[config.mk]
export PLATFORM = ihp-sg13g2
export DESIGN_NAME = uart_ctrl_rx
export DESIGN_NICKNAME = d
export VERILOG_FILES = /design/src/rtl/uart_ctrl_rx.sv
export SDC_FILE = /design/constraint.sdc
export NUM_CORES = 1
export LEC_CHECK = 0
export ABC_CLOCK_PERIOD_IN_PS = 1900
export BUFFER_PORTS_ARGS = -buffer_cell sg13g2_buf_2
export CAP_MARGIN = 10
export CORE_UTILIZATION = 45
export DETAILED_ROUTE_END_ITERATION = 16
export SLEW_MARGIN = 30
export SYNTH_ARGS = -nofsm -noshare
export SYNTH_HDL_FRONTEND = slang
export SYNTH_SLANG_ARGS = --single-unit
[constraint.sdc]
create_clock -name clk -period 1.9 [get_ports clk]
set_input_delay 0 -clock clk [delete_from_list [all_inputs] [get_ports clk]]
set_output_delay 0 -clock clk [all_outputs]
set_load 0.01 [all_outputs]
[src/rtl/uart_ctrl_rx.sv]
// UART 8N1 receiver with keyboard command decode into held paddle levels and a start pulse.
// Direction outputs are held by per-player down-counters that each matching byte reloads.
module uart_ctrl_rx #(
    parameter int CLK_HZ  = 50000000,
    parameter int BAUD    = 115200,
    parameter int HOLD_MS = 60
) (
    input  logic       clk,
    input  logic       rst,
    input  logic       uart_rx,
    output logic       p1_up,
    output logic       p1_down,
    output logic       p2_up,
    output logic       p2_down,
    output logic       start_trigger,
    output logic [7:0] rx_byte,
    output logic       rx_valid,
    output logic       frame_err
);

    localparam int CLKS_PER_BIT = CLK_HZ / BAUD;
    localparam int HALF_BIT     = CLKS_PER_BIT / 2;
    localparam int HOLD_CYCLES  = (CLK_HZ / 1000) * HOLD_MS;
    localparam int BAUD_W       = $clog2(CLKS_PER_BIT);
    localparam int HOLD_W       = $clog2(HOLD_CYCLES);

    localparam logic [BAUD_W-1:0] BIT_LAST  = BAUD_W'(CLKS_PER_BIT - 1);
    localparam logic [BAUD_W-1:0] HALF_LAST = BAUD_W'(HALF_BIT - 1);
    localparam logic [BAUD_W-1:0] BAUD_ONE  = BAUD_W'(1);
    localparam logic [HOLD_W-1:0] HOLD_LOAD = HOLD_W'(HOLD_CYCLES - 1);
    localparam logic [HOLD_W-1:0] HOLD_ONE  = HOLD_W'(1);
    localparam logic [HOLD_W-1:0] HOLD_ZERO = '0;

    typedef enum logic [1:0] {
        S_IDLE,
        S_START,
        S_DATA,
        S_STOP
    } state_t;

    typedef enum logic [2:0] {
        CMD_NONE,
        CMD_P1_UP,
        CMD_P1_DN,
        CMD_P2_UP,
        CMD_P2_DN,
        CMD_START
    } cmd_t;

    function automatic cmd_t decode_cmd(input logic [7:0] b);
        cmd_t c;
        case (b)
            8'h77, 8'h57: c = CMD_P1_UP;
            8'h73, 8'h53: c = CMD_P1_DN;
            8'h69, 8'h49: c = CMD_P2_UP;
            8'h6B, 8'h4B: c = CMD_P2_DN;
            8'h20, 8'h0D: c = CMD_START;
            default:      c = CMD_NONE;
        endcase
        return c;
    endfunction

    logic              r_sync1;
    logic              r_rx_s;
    state_t            r_state;
    logic [BAUD_W-1:0] r_baud_cnt;
    logic [2:0]        r_bit_cnt;
    logic [7:0]        r_shift;
    logic              r_wait_high;
    logic [7:0]        r_rx_byte;
    logic              r_rx_valid;
    logic              r_frame_err;
    logic              r_start_trig;
    logic              r_p1_up;
    logic              r_p1_down;
    logic              r_p2_up;
    logic              r_p2_down;
    logic [HOLD_W-1:0] r_p1_tmr;
    logic [HOLD_W-1:0] r_p2_tmr;

    cmd_t w_cmd_new;
    cmd_t w_cmd_out;
    logic w_stop_ok;
    logic w_p1_reload;
    logic w_p2_reload;

    assign w_cmd_new   = decode_cmd(r_shift);
    assign w_cmd_out   = decode_cmd(r_rx_byte);
    assign w_stop_ok   = (r_state == S_STOP) && (r_baud_cnt == BIT_LAST) && r_rx_s;
    assign w_p1_reload = r_rx_valid && ((w_cmd_out == CMD_P1_UP) || (w_cmd_out == CMD_P1_DN));
    assign w_p2_reload = r_rx_valid && ((w_cmd_out == CMD_P2_UP) || (w_cmd_out == CMD_P2_DN));

    always_ff @(posedge clk or posedge rst) begin
        if (rst) begin
            r_sync1 <= 1'b1;
            r_rx_s  <= 1'b1;
        end else begin
            r_sync1 <= uart_rx;
            r_rx_s  <= r_sync1;
        end
    end

    always_ff @(posedge clk or posedge rst) begin
        if (rst) begin
            r_state      <= S_IDLE;
            r_baud_cnt   <= '0;
            r_bit_cnt    <= '0;
            r_shift      <= '0;
            r_wait_high  <= 1'b0;
            r_rx_byte    <= '0;
            r_rx_valid   <= 1'b0;
            r_frame_err  <= 1'b0;
            r_start_trig <= 1'b0;
        end else begin
            r_rx_valid   <= 1'b0;
            r_frame_err  <= 1'b0;
            r_start_trig <= 1'b0;
            case (r_state)
                S_IDLE: begin
                    r_baud_cnt <= '0;
                    r_bit_cnt  <= '0;
                    // After a bad stop bit the line must go high again before a new start counts.
                    if (r_wait_high) begin
                        if (r_rx_s) begin
                            r_wait_high <= 1'b0;
                        end
                    end else if (!r_rx_s) begin
                        r_state <= S_START;
                    end
                end
                S_START: begin
                    if (r_baud_cnt == HALF_LAST) begin
                        r_baud_cnt <= '0;
                        r_state    <= r_rx_s ? S_IDLE : S_DATA;
                    end else begin
                        r_baud_cnt <= r_baud_cnt + BAUD_ONE;
                    end
                end
                S_DATA: begin
                    if (r_baud_cnt == BIT_LAST) begin
                        r_baud_cnt <= '0;
                        r_shift    <= {r_rx_s, r_shift[7:1]};
                        r_bit_cnt  <= r_bit_cnt + 3'd1;
                        if (r_bit_cnt == 3'd7) begin
                            r_state <= S_STOP;
                        end
                    end else begin
                        r_baud_cnt <= r_baud_cnt + BAUD_ONE;
                    end
                end
                S_STOP: begin
                    if (r_baud_cnt == BIT_LAST) begin
                        r_baud_cnt <= '0;
                        r_state    <= S_IDLE;
                        if (r_rx_s) begin
                            r_rx_byte    <= r_shift;
                            r_rx_valid   <= 1'b1;
                            r_start_trig <= (w_cmd_new == CMD_START);
                        end else begin
                            r_frame_err <= 1'b1;
                            r_wait_high <= 1'b1;
                        end
                    end else begin
                        r_baud_cnt <= r_baud_cnt + BAUD_ONE;
                    end
                end
                default: r_state <= S_IDLE;
            endcase
        end
    end

    // Levels rise together with rx_valid; the timer is loaded in the rx_valid cycle so the
    // level stays up for exactly HOLD_CYCLES cycles counted from rx_valid.
    always_ff @(posedge clk or posedge rst) begin
        if (rst) begin
            r_p1_up   <= 1'b0;
            r_p1_down <= 1'b0;
            r_p2_up   <= 1'b0;
            r_p2_down <= 1'b0;
            r_p1_tmr  <= '0;
            r_p2_tmr  <= '0;
        end else begin
            if (w_p1_reload) begin
                r_p1_tmr <= HOLD_LOAD;
            end else if (r_p1_tmr != HOLD_ZERO) begin
                r_p1_tmr <= r_p1_tmr - HOLD_ONE;
            end
            if (w_p2_reload) begin
                r_p2_tmr <= HOLD_LOAD;
            end else if (r_p2_tmr != HOLD_ZERO) begin
                r_p2_tmr <= r_p2_tmr - HOLD_ONE;
            end

            if (w_stop_ok && (w_cmd_new == CMD_P1_UP)) begin
                r_p1_up   <= 1'b1;
                r_p1_down <= 1'b0;
            end else if (w_stop_ok && (w_cmd_new == CMD_P1_DN)) begin
                r_p1_up   <= 1'b0;
                r_p1_down <= 1'b1;
            end else if ((r_p1_tmr == HOLD_ONE) && !w_p1_reload) begin
                r_p1_up   <= 1'b0;
                r_p1_down <= 1'b0;
            end

            if (w_stop_ok && (w_cmd_new == CMD_P2_UP)) begin
                r_p2_up   <= 1'b1;
                r_p2_down <= 1'b0;
            end else if (w_stop_ok && (w_cmd_new == CMD_P2_DN)) begin
                r_p2_up   <= 1'b0;
                r_p2_down <= 1'b1;
            end else if ((r_p2_tmr == HOLD_ONE) && !w_p2_reload) begin
                r_p2_up   <= 1'b0;
                r_p2_down <= 1'b0;
            end
        end
    end

    assign p1_up         = r_p1_up;
    assign p1_down       = r_p1_down;
    assign p2_up         = r_p2_up;
    assign p2_down       = r_p2_down;
    assign start_trigger = r_start_trig;
    assign rx_byte       = r_rx_byte;
    assign rx_valid      = r_rx_valid;
    assign frame_err     = r_frame_err;

endmodule
After elaboration in Yosys (flattened, before gate mapping). Cells that the tools add are included.

Flip-flop bits (word level): 84. Input bits: 3. Output and inout bits: 15. Word-level logic and storage cells: 146.

Add/subtract/negate cells: 4. Eq/ne operators: 44. Muxes and demuxes: 42. Reductions and logical operators: 39.

Operators by type and width (number): 8-bit by 7-bit == test with 1-bit output (second input constant) (16); 22-bit two-way mux (4); 22-bit by 1-bit == test with 1-bit output (second input constant) (2); 22-bit nonzero test (2); 22-bit by 1-bit subtractor with 22-bit output (second input constant) (2); 3-bit case mux with 5 select lines (2); 9-bit case mux with 3 select lines (1); 1-bit two-way mux (22); 2-bit OR reduction (11); 9-bit two-way mux (2); 8-bit by 4-bit == test with 1-bit output (second input constant) (2); 8-bit by 6-bit == test with 1-bit output (second input constant) (2); 2-bit two-way mux (7); 3-bit by 2-bit == test with 1-bit output (second input constant) (4); 3-bit == test (second input constant) (4); 2-bit != test (second input constant) (6); 1-bit logical AND (10); 9-bit by 1-bit adder with 9-bit output (second input constant) (1); 9-bit by 8-bit == test with 1-bit output (second input constant) (1); 9-bit == test (second input constant) (1); 2-bit case mux with 4 select lines (1); 2-bit nonzero test (4); 3-bit by 1-bit == test with 1-bit output (second input constant) (2); 3-bit case mux with 2 select lines (1); other kinds (13) (19).

Logic depth before layout (Yosys ltp). Gate-level depths: netlist of the first run.

Word-level depth: 11. Gate-level depth with buffers: 8. Gate-level depth less buffers: 5.

Worst setup path before layout of the first run. No wires, ideal clock.

Path type: register to register. Start point: reg r_p1_tmr[1]. End point: reg r_p1_tmr[15]. Library setup time: 0.124 ns. Data arrival time: 1.160 ns. Required time: 1.776 ns. Slack: 0.617 ns. Stages on the path, launching flop included: 8. Buffers on the path: 2. Clock period less this slack: 1.283 ns. Cells stage by stage: dfrbpq_1 or4_1 buf_1 or4_1 buf_2 nor4_1 mux2_1 nand2b_1.

Word-level cells in the longest chain between the ends: 3. Elaborated cells on any way between the ends: 5. Classes of those cells: 1 x add/sub; 2 x mux; 2 x reduce/logical.

RTL lines: from (decl) (RTL line 78) `logic [HOLD_W-1:0] r_p1_tmr;`; from (signal assigned) (RTL line 186) `r_p1_tmr <= r_p1_tmr - HOLD_ONE;`; 22-bit by 1-bit subtractor with 22-bit output (RTL line 186); 22-bit two-way mux (RTL line 185) `end else if (r_p1_tmr != HOLD_ZERO) begin`; 22-bit two-way mux (RTL line 183) `if (w_p1_reload) begin`.

Several ways; a longest one is shown, not always the timed one. The select of a mux whose other input is x is not followed. A chain may end at the register's enable or synchronous reset.

Final worst setup path of the first run.
Start point: reg r_baud_cnt[0]. End point: reg r_shift[0].

Word-level cells in the longest chain between the ends: 2.

RTL lines: from (decl) (RTL line 66) `logic [BAUD_W-1:0] r_baud_cnt;`; from (signal assigned) (RTL line 136) `r_baud_cnt <= r_baud_cnt + BAUD_ONE;`; from (signal assigned) (RTL line 148) `r_baud_cnt <= r_baud_cnt + BAUD_ONE;`; from (signal assigned) (RTL line 164) `r_baud_cnt <= r_baud_cnt + BAUD_ONE;`; 9-bit == test (RTL line 140) `if (r_baud_cnt == BIT_LAST) begin`; 2-bit AND reduction (no source line); to (signal assigned) (RTL line 142) `r_shift <= {r_rx_s, r_shift[7:1]};`; to (decl) (RTL line 68) `logic [7:0] r_shift;`.

Every way passes these cells.

==> results of run 1 <==
==> final cells by class <==
type | count | share of cell area, %
Timing Repair Buffer | 45 | 4.434
Clock inverter | 12 | 0.7902
Inverter | 16 | 1.054
Multi-Input combinational cell | 303 | 39.20
Clock buffer | 17 | 4.741
Sequential cell | 84 | 49.78
==> critical path, cell delays in order (launching register included) <==
cell      delay, ps
dfrbpq_1        240
nor2b_2         140
nand4_1         200
nor4_2          270
nor2b_2         310
mux2_1          220
==> metrics by stage <==
step / worst slack [ps] / cells / hold WS [ps] / total power [mW] / util [%]
finish: 412.4 / 477 / 35.30 / 3.801 / 49.26
CTS: 435.9 / 477 / 28.48 / 3.821 / 49.26
detailed placement: 456.4 / 447 / 110.8 / 2.700 / 46.44
global route: 339.8 / 477 / 39.33 / 3.922 / 49.26
floorplan: 237.5 / 433 / 50.84 / 2.680 / -
global placement: 500.7 / 447 / 111.1 / 2.703 / 46.44
==> cell usage after synthesis (16+ instances only) <==
library cell  count  area share, %
buf_1            20            1.9
inv_1            16            1.1
or4_1            18            3.4
o21ai_1          30            3.5
or3_1            17            2.8
a21oi_1          31            3.6
dfrbpq_1         84             53
mux2_1           23            5.4
nand3_1          20            2.4
nor2_1           26            2.4
nand2_1          31            2.9
nor4_1           16            2.3
==> layer usage <==
| metal | share of wire, % | track usage [%] | wire [µm] |
|---|---|---|---|
| Metal5 | 0.052 | 0 | 6 |
| Metal2 | 54 | 15.44 | 6254 |
| Metal3 | 45 | 9.553 | 5212 |
| Metal4 | 0.99 | 0 | 115 |
==> power by group through the flow <==
stage | registers [mW] | logic [mW] | clock network, mW
floorplan | 2.55 | 0.131 | 0
global placement | 2.57 | 0.137 | 0
detailed placement | 2.56 | 0.137 | 0
CTS | 2.54 | 0.137 | 1.15
global route | 2.55 | 0.152 | 1.22
finish | 2.54 | 0.135 | 1.13
==> worst paths after layout <==
kind | endpoint | cells past startpoint | from
max in group asynchronous | r_p2_tmr[6] | 5 | rst
min reg2reg | r_rx_s | 0 | r_sync1
max | r_shift[0] | 5 | r_baud_cnt[0]
min in group clk | r_sync1 | 3 | uart_rx
min | rx_valid | 3 | rst
max reg2reg | r_shift[0] | 5 | r_baud_cnt[0]
==> cell families (layout without fill, tap and decap cells) <==
logic type | count (synthesis) | after routing | synth area share, %
compound gates | 63 | 63 | 7.499
mux | 23 | 23 | 5.407
simple gates | 203 | 203 | 26.45
xor+xnor | 14 | 14 | 2.633
flops | 84 | 84 | 53.31
buf+inv | 46 | 90 | 4.701
==> registers in the layout (all words and copies together) (netlist names), 2 cells and up <==
| name | count |
|---|---|
| r_baud_cnt | 9 |
| r_bit_cnt | 3 |
| r_p1_tmr | 22 |
| r_p2_tmr | 22 |
| r_shift | 8 |
| r_state | 2 |
| rx_byte | 8 |
==> impl_results.md, run 1 <==
* # fillers at 939
* Pwr Density at 459.8 nW/µm²
* YS warnings at 1
* Num tapcells at 0
* Max_cap viols at 0
* Post-Synthesis Cell Area at 7718 µm²
* Measured slew at the worst slew-check pin at 586.0 ps
* Failing checks: fanout limit
* Initial Util at 46.00%
* Pins over their fanout limit at 1
* Die ar. at 27540 µm²
* DRT Wirelength at 11.59 mm
* P_int at 3.207 mW
* Minimum clock period after layout at 1488 ps
* Hold WC Path Type: input pin to async pin
* Cell variety after synth at 29
* Fin. Hold Viols at 0
* Setup CP Type: register to register
* Commonest non-fill, non-tap cell in the layout: dfrbpq_1
* Iter 0 DRT Violations at 237
* Switching share of total power at 15.62%
* Clock power frac at 29.6%
* Most frequent cells in the layout: dfrbpq_1, nand2_1, a21oi_1
* Global-route usage over all layers at 6.080%
* N_diodes at 0
* CTS tree: done
* Cell area after layout at 8266 µm²
* Largest net degree at the start of global routing at 17
* Num rows at 34
* Avg Cell Area, Syn at 17.83 µm²
* Maximum clock rate at 672.2 MHz
* Reg area at 4115 µm²
* TritonCTS Buffers at 17
* Post-CTS Setup Repair Bufs at 0
* Crit end category: register
* # DRC at 0
* Synthesized netlist cell count at 433
* Die width at 166.0 µm
* Clock root buffer: buf_4
* Synth-to-layout area growth at 7.099%
* NetSw at 0.5939 mW
* Synth Flop Type: dfrbpq_1
* GPL Wtd Cong at 0.4739
* Vias in the first global route at 3209
* Reg power frac at 66.8%
* Skew final at 3.599 ps
* DR WL/cell at 24.29 µm
* Tcrit/Tclk final at 78.30%
* TritonCTS sink count at 84
* Clock latency on the worst-skew pair at 340 ps
* Setup TNS at 0 ps
* Mapped Nets at 436
* Placed cell area at 7793 µm²
* Post-DRT Antenna Nets at 0
* Routed via count at 3129
* Status: finished with violations
* Register area share after synthesis at 53.31%
* Reg clk slew, reported paths at 40 ps
* Global-route wire length before repair at 19.56 mm
* Share of cells above drive strength 1 at 8.386%
* Total gr overflow at 0
* Arr. time, crit path at 1710 ps
* Nets@finish at 470
* Crit Path Max Fanout at 8
* Initial antenna violation count at 0
* First drt pass iteration count at 5
* Fin. max-slew vios at 0
* #FFs+latches synth at 84
* Multi-input logic area at 3241 µm²
* Die H at 166.0 µm
* Type of origin of the critical path: register
* R2r setup slk at 410 ps
* Setup violations, final at 0
* Peak supply drop at 4962 µV
* Final HPWL DP at 8.604 mm
* Part of the power in combinational logic at 3.6%
* Post-cts resize count at 0
* Max transition margin at 76.63%
* Leakage power at 579.8 nW
* CORE AREA at 16780 µm²
* Io pins at 18
* Vias per inst at 6.560
* WP data required at 2120 ps
* CTS H-tree lvls at 4
* # port buffers at 17
* RSZ-0062 raised after global routing: no
* CTS Buffer Depth at 2
* Hold Buf Count CTS at 1
Power figures use the tool's default switching activity.
==> inputs of run 2 (changes only) <==
--- a/config.mk
+++ b/config.mk
@@ -5,11 +5,12 @@
 export SDC_FILE = /design/constraint.sdc
 export NUM_CORES = 1
 export LEC_CHECK = 0
-export ABC_CLOCK_PERIOD_IN_PS = 1900
+export ABC_CLOCK_PERIOD_IN_PS = 1200
 export BUFFER_PORTS_ARGS = -buffer_cell sg13g2_buf_2
 export CAP_MARGIN = 10
 export CORE_UTILIZATION = 45
 export DETAILED_ROUTE_END_ITERATION = 16
+export PLACE_DENSITY = 0.66
 export SLEW_MARGIN = 30
 export SYNTH_ARGS = -nofsm -noshare
 export SYNTH_HDL_FRONTEND = slang
==> constraint.sdc (replaced) <==
create_clock -name clk -period 1.2 [get_ports clk]
set_input_delay 0 -clock clk [delete_from_list [all_inputs] [get_ports clk]]
set_output_delay 0 -clock clk [all_outputs]
set_load 0.01 [all_outputs]
==> impl_results.md, run 2 (synthesis results as in run 1) <==
* Io pins at 18
* Status: finished with violations
* First drt pass iteration count at 4
* Failing checks: fanout limit, setup timing
* Nets@finish at 553
* Tcrit/Tclk final at 101.5%
* Fin. Hold Viols at 0
* CORE AREA at 16780 µm²
* Grt Metal4 use at 0%
* Post-Place Cells at 503
* Initial antenna violation count at 0
* Iter 0 DRT Violations at 193
* TritonCTS Buffers at 17
* CTS tree: done
* Leakage power at 533.3 nW
* Die width at 166.0 µm
* Largest net degree at the start of global routing at 17
* Die ar. at 27540 µm²
* Max_cap viols at 0
* Crit Path Max Fanout at 4
* # port buffers at 17
* Routed via count at 3443
* Post-DRT Antenna Nets at 0
* Fin. max-slew vios at 0
* Crit end category: register
* # fillers at 904
* Skew final at 11.09 ps
* Reg area at 4130 µm²
* HP Start: uart_rx
* Hold WC Path Type: input pin to register
* Measured slew at the worst slew-check pin at 265.2 ps
* CTS Buffer Depth at 2
* # DRC at 0
* Largest regs: r_p1_tmr x22, r_p2_tmr x22, r_baud_cnt x9
* Hold Crit Depth at 3
* Reg clk slew, reported paths at 30 ps
* Peak supply drop at 7038 µV
* Setup CP Type: register to register
* Vias in the first global route at 3503
* Final core occ at 54.55%
* Pwr Density at 668.3 nW/µm²
* Hold EP: r_sync1
* Worst Slack Setup Final at -18.33 ps
* Post-route insts no fill at 563
* Reg2reg path depth at 8
* Synth-to-layout area growth at 18.59%
* Clock latency on the worst-skew pair at 340 ps
* CTS H-tree lvls at 4
* Clock root buffer: buf_4
* RSZ-0062 raised after global routing: yes
* Max transition margin at 89.42%
* DR WL/cell at 23.22 µm
* Metal3 usage at 10.06%
* DRT Wirelength at 13.07 mm
* Global-route wire length before repair at 21.30 mm
* Global-route usage over all layers at 6.564%
* Num tapcells at 0
* Vias per inst at 6.115
* GR Util Metal2 at 17.00%
* GPL Wtd Cong at 0.4689
* Initial Util at 46.00%
* Die H at 166.0 µm
* WP data required at 1410 ps
* Num rows at 34
* Most frequent cells in the layout: buf_1, dfrbpq_1, buf_2
* Minimum clock period after layout at 1218 ps
* Total gr overflow at 0
* Commonest non-fill, non-tap cell in the layout: buf_1
* Final HPWL DP at 9.216 mm
* Arr. time, crit path at 1430 ps
* Multi-input logic area at 3375 µm²
* Type of origin of the critical path: register
* Pins over their fanout limit at 1
* Maximum clock rate at 820.8 MHz
* Worst r2r dst: r_p1_tmr[20]
* Worst R2R Start: r_p1_tmr[5]
* Global route hottest layer: Metal2
* Share of cells above drive strength 1 at 16.34%
* Setup violations, final at 4
* R2r setup slk at -20 ps
* TritonCTS sink count at 84
* N_diodes at 0
run 2: cell types whose count changed in the layout (fill, tap and decap cells not counted), sizes merged:
cell / previous run / this run
dlygate4sd3: 1 / 2
buf: 61 / 146
run 2: worst max-delay path, stage by stage (launching register included):
cell and delay [ps]:
dfrbpq_1 180, or4_1 230, buf_1 90, buf_1 80, nor2_2 70, nand3b_1 110, buf_4 100, or4_1 160
a21oi_1 80
run 2: cell type report:
type                            count  area share, %
Clock buffer                       20          4.519
Clock inverter                     12         0.7136
Inverter                           16         0.9713
Multi-Input combinational cell    303          36.87
Sequential cell                    84          45.11
Timing Repair Buffer              128          11.81
run 2: per-layer routing:
layer	up-vias	wire length [µm]
Metal1	1842	-
Metal5	-	24
Metal2	1535	7156
Metal3	63	5565
Metal4	3	326
run 2: how the worst max path moves through the flow:
stage / start / end / slack (ps) / cells past startpoint
floorplan: r_baud_cnt[0] / r_shift[1] / -20 / 7
global placement: r_baud_cnt[8] / p1_up / 10 / 5
detailed placement: r_baud_cnt[8] / p1_down / -30 / 5
CTS: r_p2_tmr[3] / r_p2_tmr[13] / -2 / 6
global route: r_p1_tmr[5] / r_p1_tmr[20] / -90 / 8
finish: r_p1_tmr[5] / r_p1_tmr[20] / -20 / 8
run 2: where the power goes:
group / switching (mW) / internal [mW] / total, mW
clock: 0.776 / 1.06 / 1.84
sequential: 0.0651 / 3.93 / 4.00
combinational: 0.148 / 0.134 / 0.282
run 2: timing repair:
item / 4_1_cts / 5_1_grt
setup buffers: 5 / 21
hold endpoints to repair: 3 / 0
hold buffers: 2 / 0
setup endpoints to repair: 20 / 57
pin swaps: 5 / 39
gates resized for setup: 2 / 33
run 2: per-stage QoR:
stage / area [µm²] / TNS [ps] / power [mW] / hold WS, ps / setup slack, ps
global route: 9154 / -1471 / 6.342 / 133.4 / -86.55
finish: 9154 / -39.27 / 6.117 / 139.2 / -18.33
global placement: 8272 / 0 / 4.300 / 118.6 / 14.39
CTS: 8840 / -3.756 / 6.162 / 120.8 / -2.071
floorplan: 7786 / -226.5 / 4.236 / 50.84 / -23.77
detailed placement: 8272 / -94.27 / 4.313 / 120.3 / -34.86
==> inputs of run 3 (changes only) <==
--- a/config.mk
+++ b/config.mk
@@ -10,7 +10,7 @@
 export CAP_MARGIN = 10
 export CORE_UTILIZATION = 45
 export DETAILED_ROUTE_END_ITERATION = 16
-export PLACE_DENSITY = 0.66
+export PLACE_DENSITY = 0.63
 export SLEW_MARGIN = 30
 export SYNTH_ARGS = -nofsm -noshare
 export SYNTH_HDL_FRONTEND = slang
==> impl_results.md, run 3 (synthesis results as in run 1) <==
* Final HPWL DP at 8.888 mm
* Minimum clock period after layout at 1198 ps
* Post-route insts no fill at 543
* # fillers at 921
* Iter 0 DRT Violations at 145
* Tcrit/Tclk final at 99.80%
* Share of cells above drive strength 1 at 16.57%
* Die ar. at 27540 µm²
* Failing checks: fanout limit
* Maximum clock rate at 835.0 MHz
* Total gr overflow at 0
* Nets@finish at 536
* HP Start: uart_rx
* CP most frequent cell: or4_1
* CTS tree: done
* Multi-input logic area at 3391 µm²
* Measured slew at the worst slew-check pin at 279.2 ps
* Crit path launch: r_p1_tmr[4]
* Crit Path Max Fanout at 5
* Initial Util at 46.00%
* Type of origin of the critical path: register
* Post-DRT Antenna Nets at 0
* DRT Wirelength at 12.43 mm
* Slowest-stage cell, CP: or4_1
* N_diodes at 0
* Routed via count at 3390
* Io pins at 18
* Status: finished with violations
* # port buffers at 17
* Crit-path max cell delay at 250 ps
* Vias per inst at 6.243
* Worst Slack Setup Final at 2.412 ps
* CTS H-tree lvls at 4
* Global-route wire length before repair at 20.56 mm
* Initial antenna violation count at 0
* TritonCTS Buffers at 17
* Hold WC Path Type: input pin to register
* # DRC at 0
* Peak supply drop at 7323 µV
* Worst-path cell chain: or4_1 > buf_1 > nor2_1 > nand3b_1 > buf_4 > or4_1 > a21oi_1
* TritonCTS sink count at 84
* Reg area at 4122 µm²
* Clock latency on the worst-skew pair at 340 ps
* Num tapcells at 0
* Crit end category: register
* WP data required at 1410 ps
* Post-Place Cells at 498
* Commonest non-fill, non-tap cell in the layout: dfrbpq_1
* RSZ-0062 raised after global routing: yes
* GPL Wtd Cong at 0.4692
* Max_cap viols at 0
* Num rows at 34
* Vias in the first global route at 3468
* Fin. max-slew vios at 0
* Arr. time, crit path at 1410 ps
* Worst R2R Start: r_p1_tmr[4]
* CTS Buffer Depth at 2
* Clock root buffer: buf_4
* Skew final at 7.722 ps
* Pwr Density at 674.0 nW/µm²
* Synth-to-layout area growth at 16.95%
* Max transition margin at 88.87%
* Fin. Hold Viols at 0
* Global-route usage over all layers at 6.297%
* Die width at 166.0 µm
* Pins over their fanout limit at 1
* Leakage power at 537.9 nW
* Setup CP Type: register to register
* CORE AREA at 16780 µm²
* Largest regs: r_p1_tmr x22, r_p2_tmr x22, r_baud_cnt x9
* Reg clk slew, reported paths at 40 ps
* Total power at 6.084 mW
* Die H at 166.0 µm
* DR WL/cell at 22.90 µm
* First drt pass iteration count at 4
* Setup violations, final at 0
* Most frequent cells in the layout: dfrbpq_1, buf_1, buf_2
* Largest net degree at the start of global routing at 17
* Setup WS pre-CTS at -35.15 ps
run 3: worst paths after layout:
kind,end,slack [ps],cells past startpoint
min,r_sync1,130,3
min in group asynchronous,r_shift[0],290,3
max in group asynchronous,r_p1_tmr[21],490,5
min reg2reg,r_rx_s,190,0
max,r_p1_tmr[20],2,7
max reg2reg,r_p1_tmr[20],2,7
run 3: area by class of cell:
class / instances / area share, %
timing repair buffer: 111 / 10.71
clock buffer: 17 / 4.342
multi-input combinational: 303 / 37.57
sequential: 84 / 45.67
clock inverter: 12 / 0.7236
inverter: 16 / 0.9849
run 3: layer usage:
metal | track usage [%] | wire length (µm) | vias to the layer above
Metal1 | - | - | 1800
Metal5 | 0 | 0 | -
Metal2 | 15.44 | 6778 | 1555
Metal4 | 0 | 120 | 0
Metal3 | 10.31 | 5534 | 35
run 3: report_power, final:
part	switching (mW)	internal (mW)	total, mW
sequential	0.0743	3.93	4.00
combinational	0.136	0.136	0.272
clock	0.771	1.04	1.81
run 3: worst max-delay path, delay by kind of cell, from the launching register on:
kind / cells / cell delay, ps
DFF: 1 / 180
and+or+nand+nor: 4 / 620
buffers and inverters: 2 / 200
AOI/OAI and AO/OA: 1 / 80
run 3: what timing repair did:
item | in CTS | in global routing
hold buffers | 2 | 0
setup endpoints to repair | 4 | 44
endpoints found under the hold margin | 2 | 0
gates resized for setup | 2 | 29
setup buffers | 1 | 13
pin swaps | 4 | 22
cloned | 0 | 0
run 3: stage by stage:
step	TNS (ps)	utilization (%)	hold WS (ps)	area, µm²
detailed placement	-69.92	49.13	111.9	8245
global placement	0	49.13	112.4	8245
floorplan	-226.5	-	50.84	7786
CTS	-1.906	52.27	118.2	8771
finish	0	53.80	133.0	9027
global route	-911.1	53.80	120.4	9027
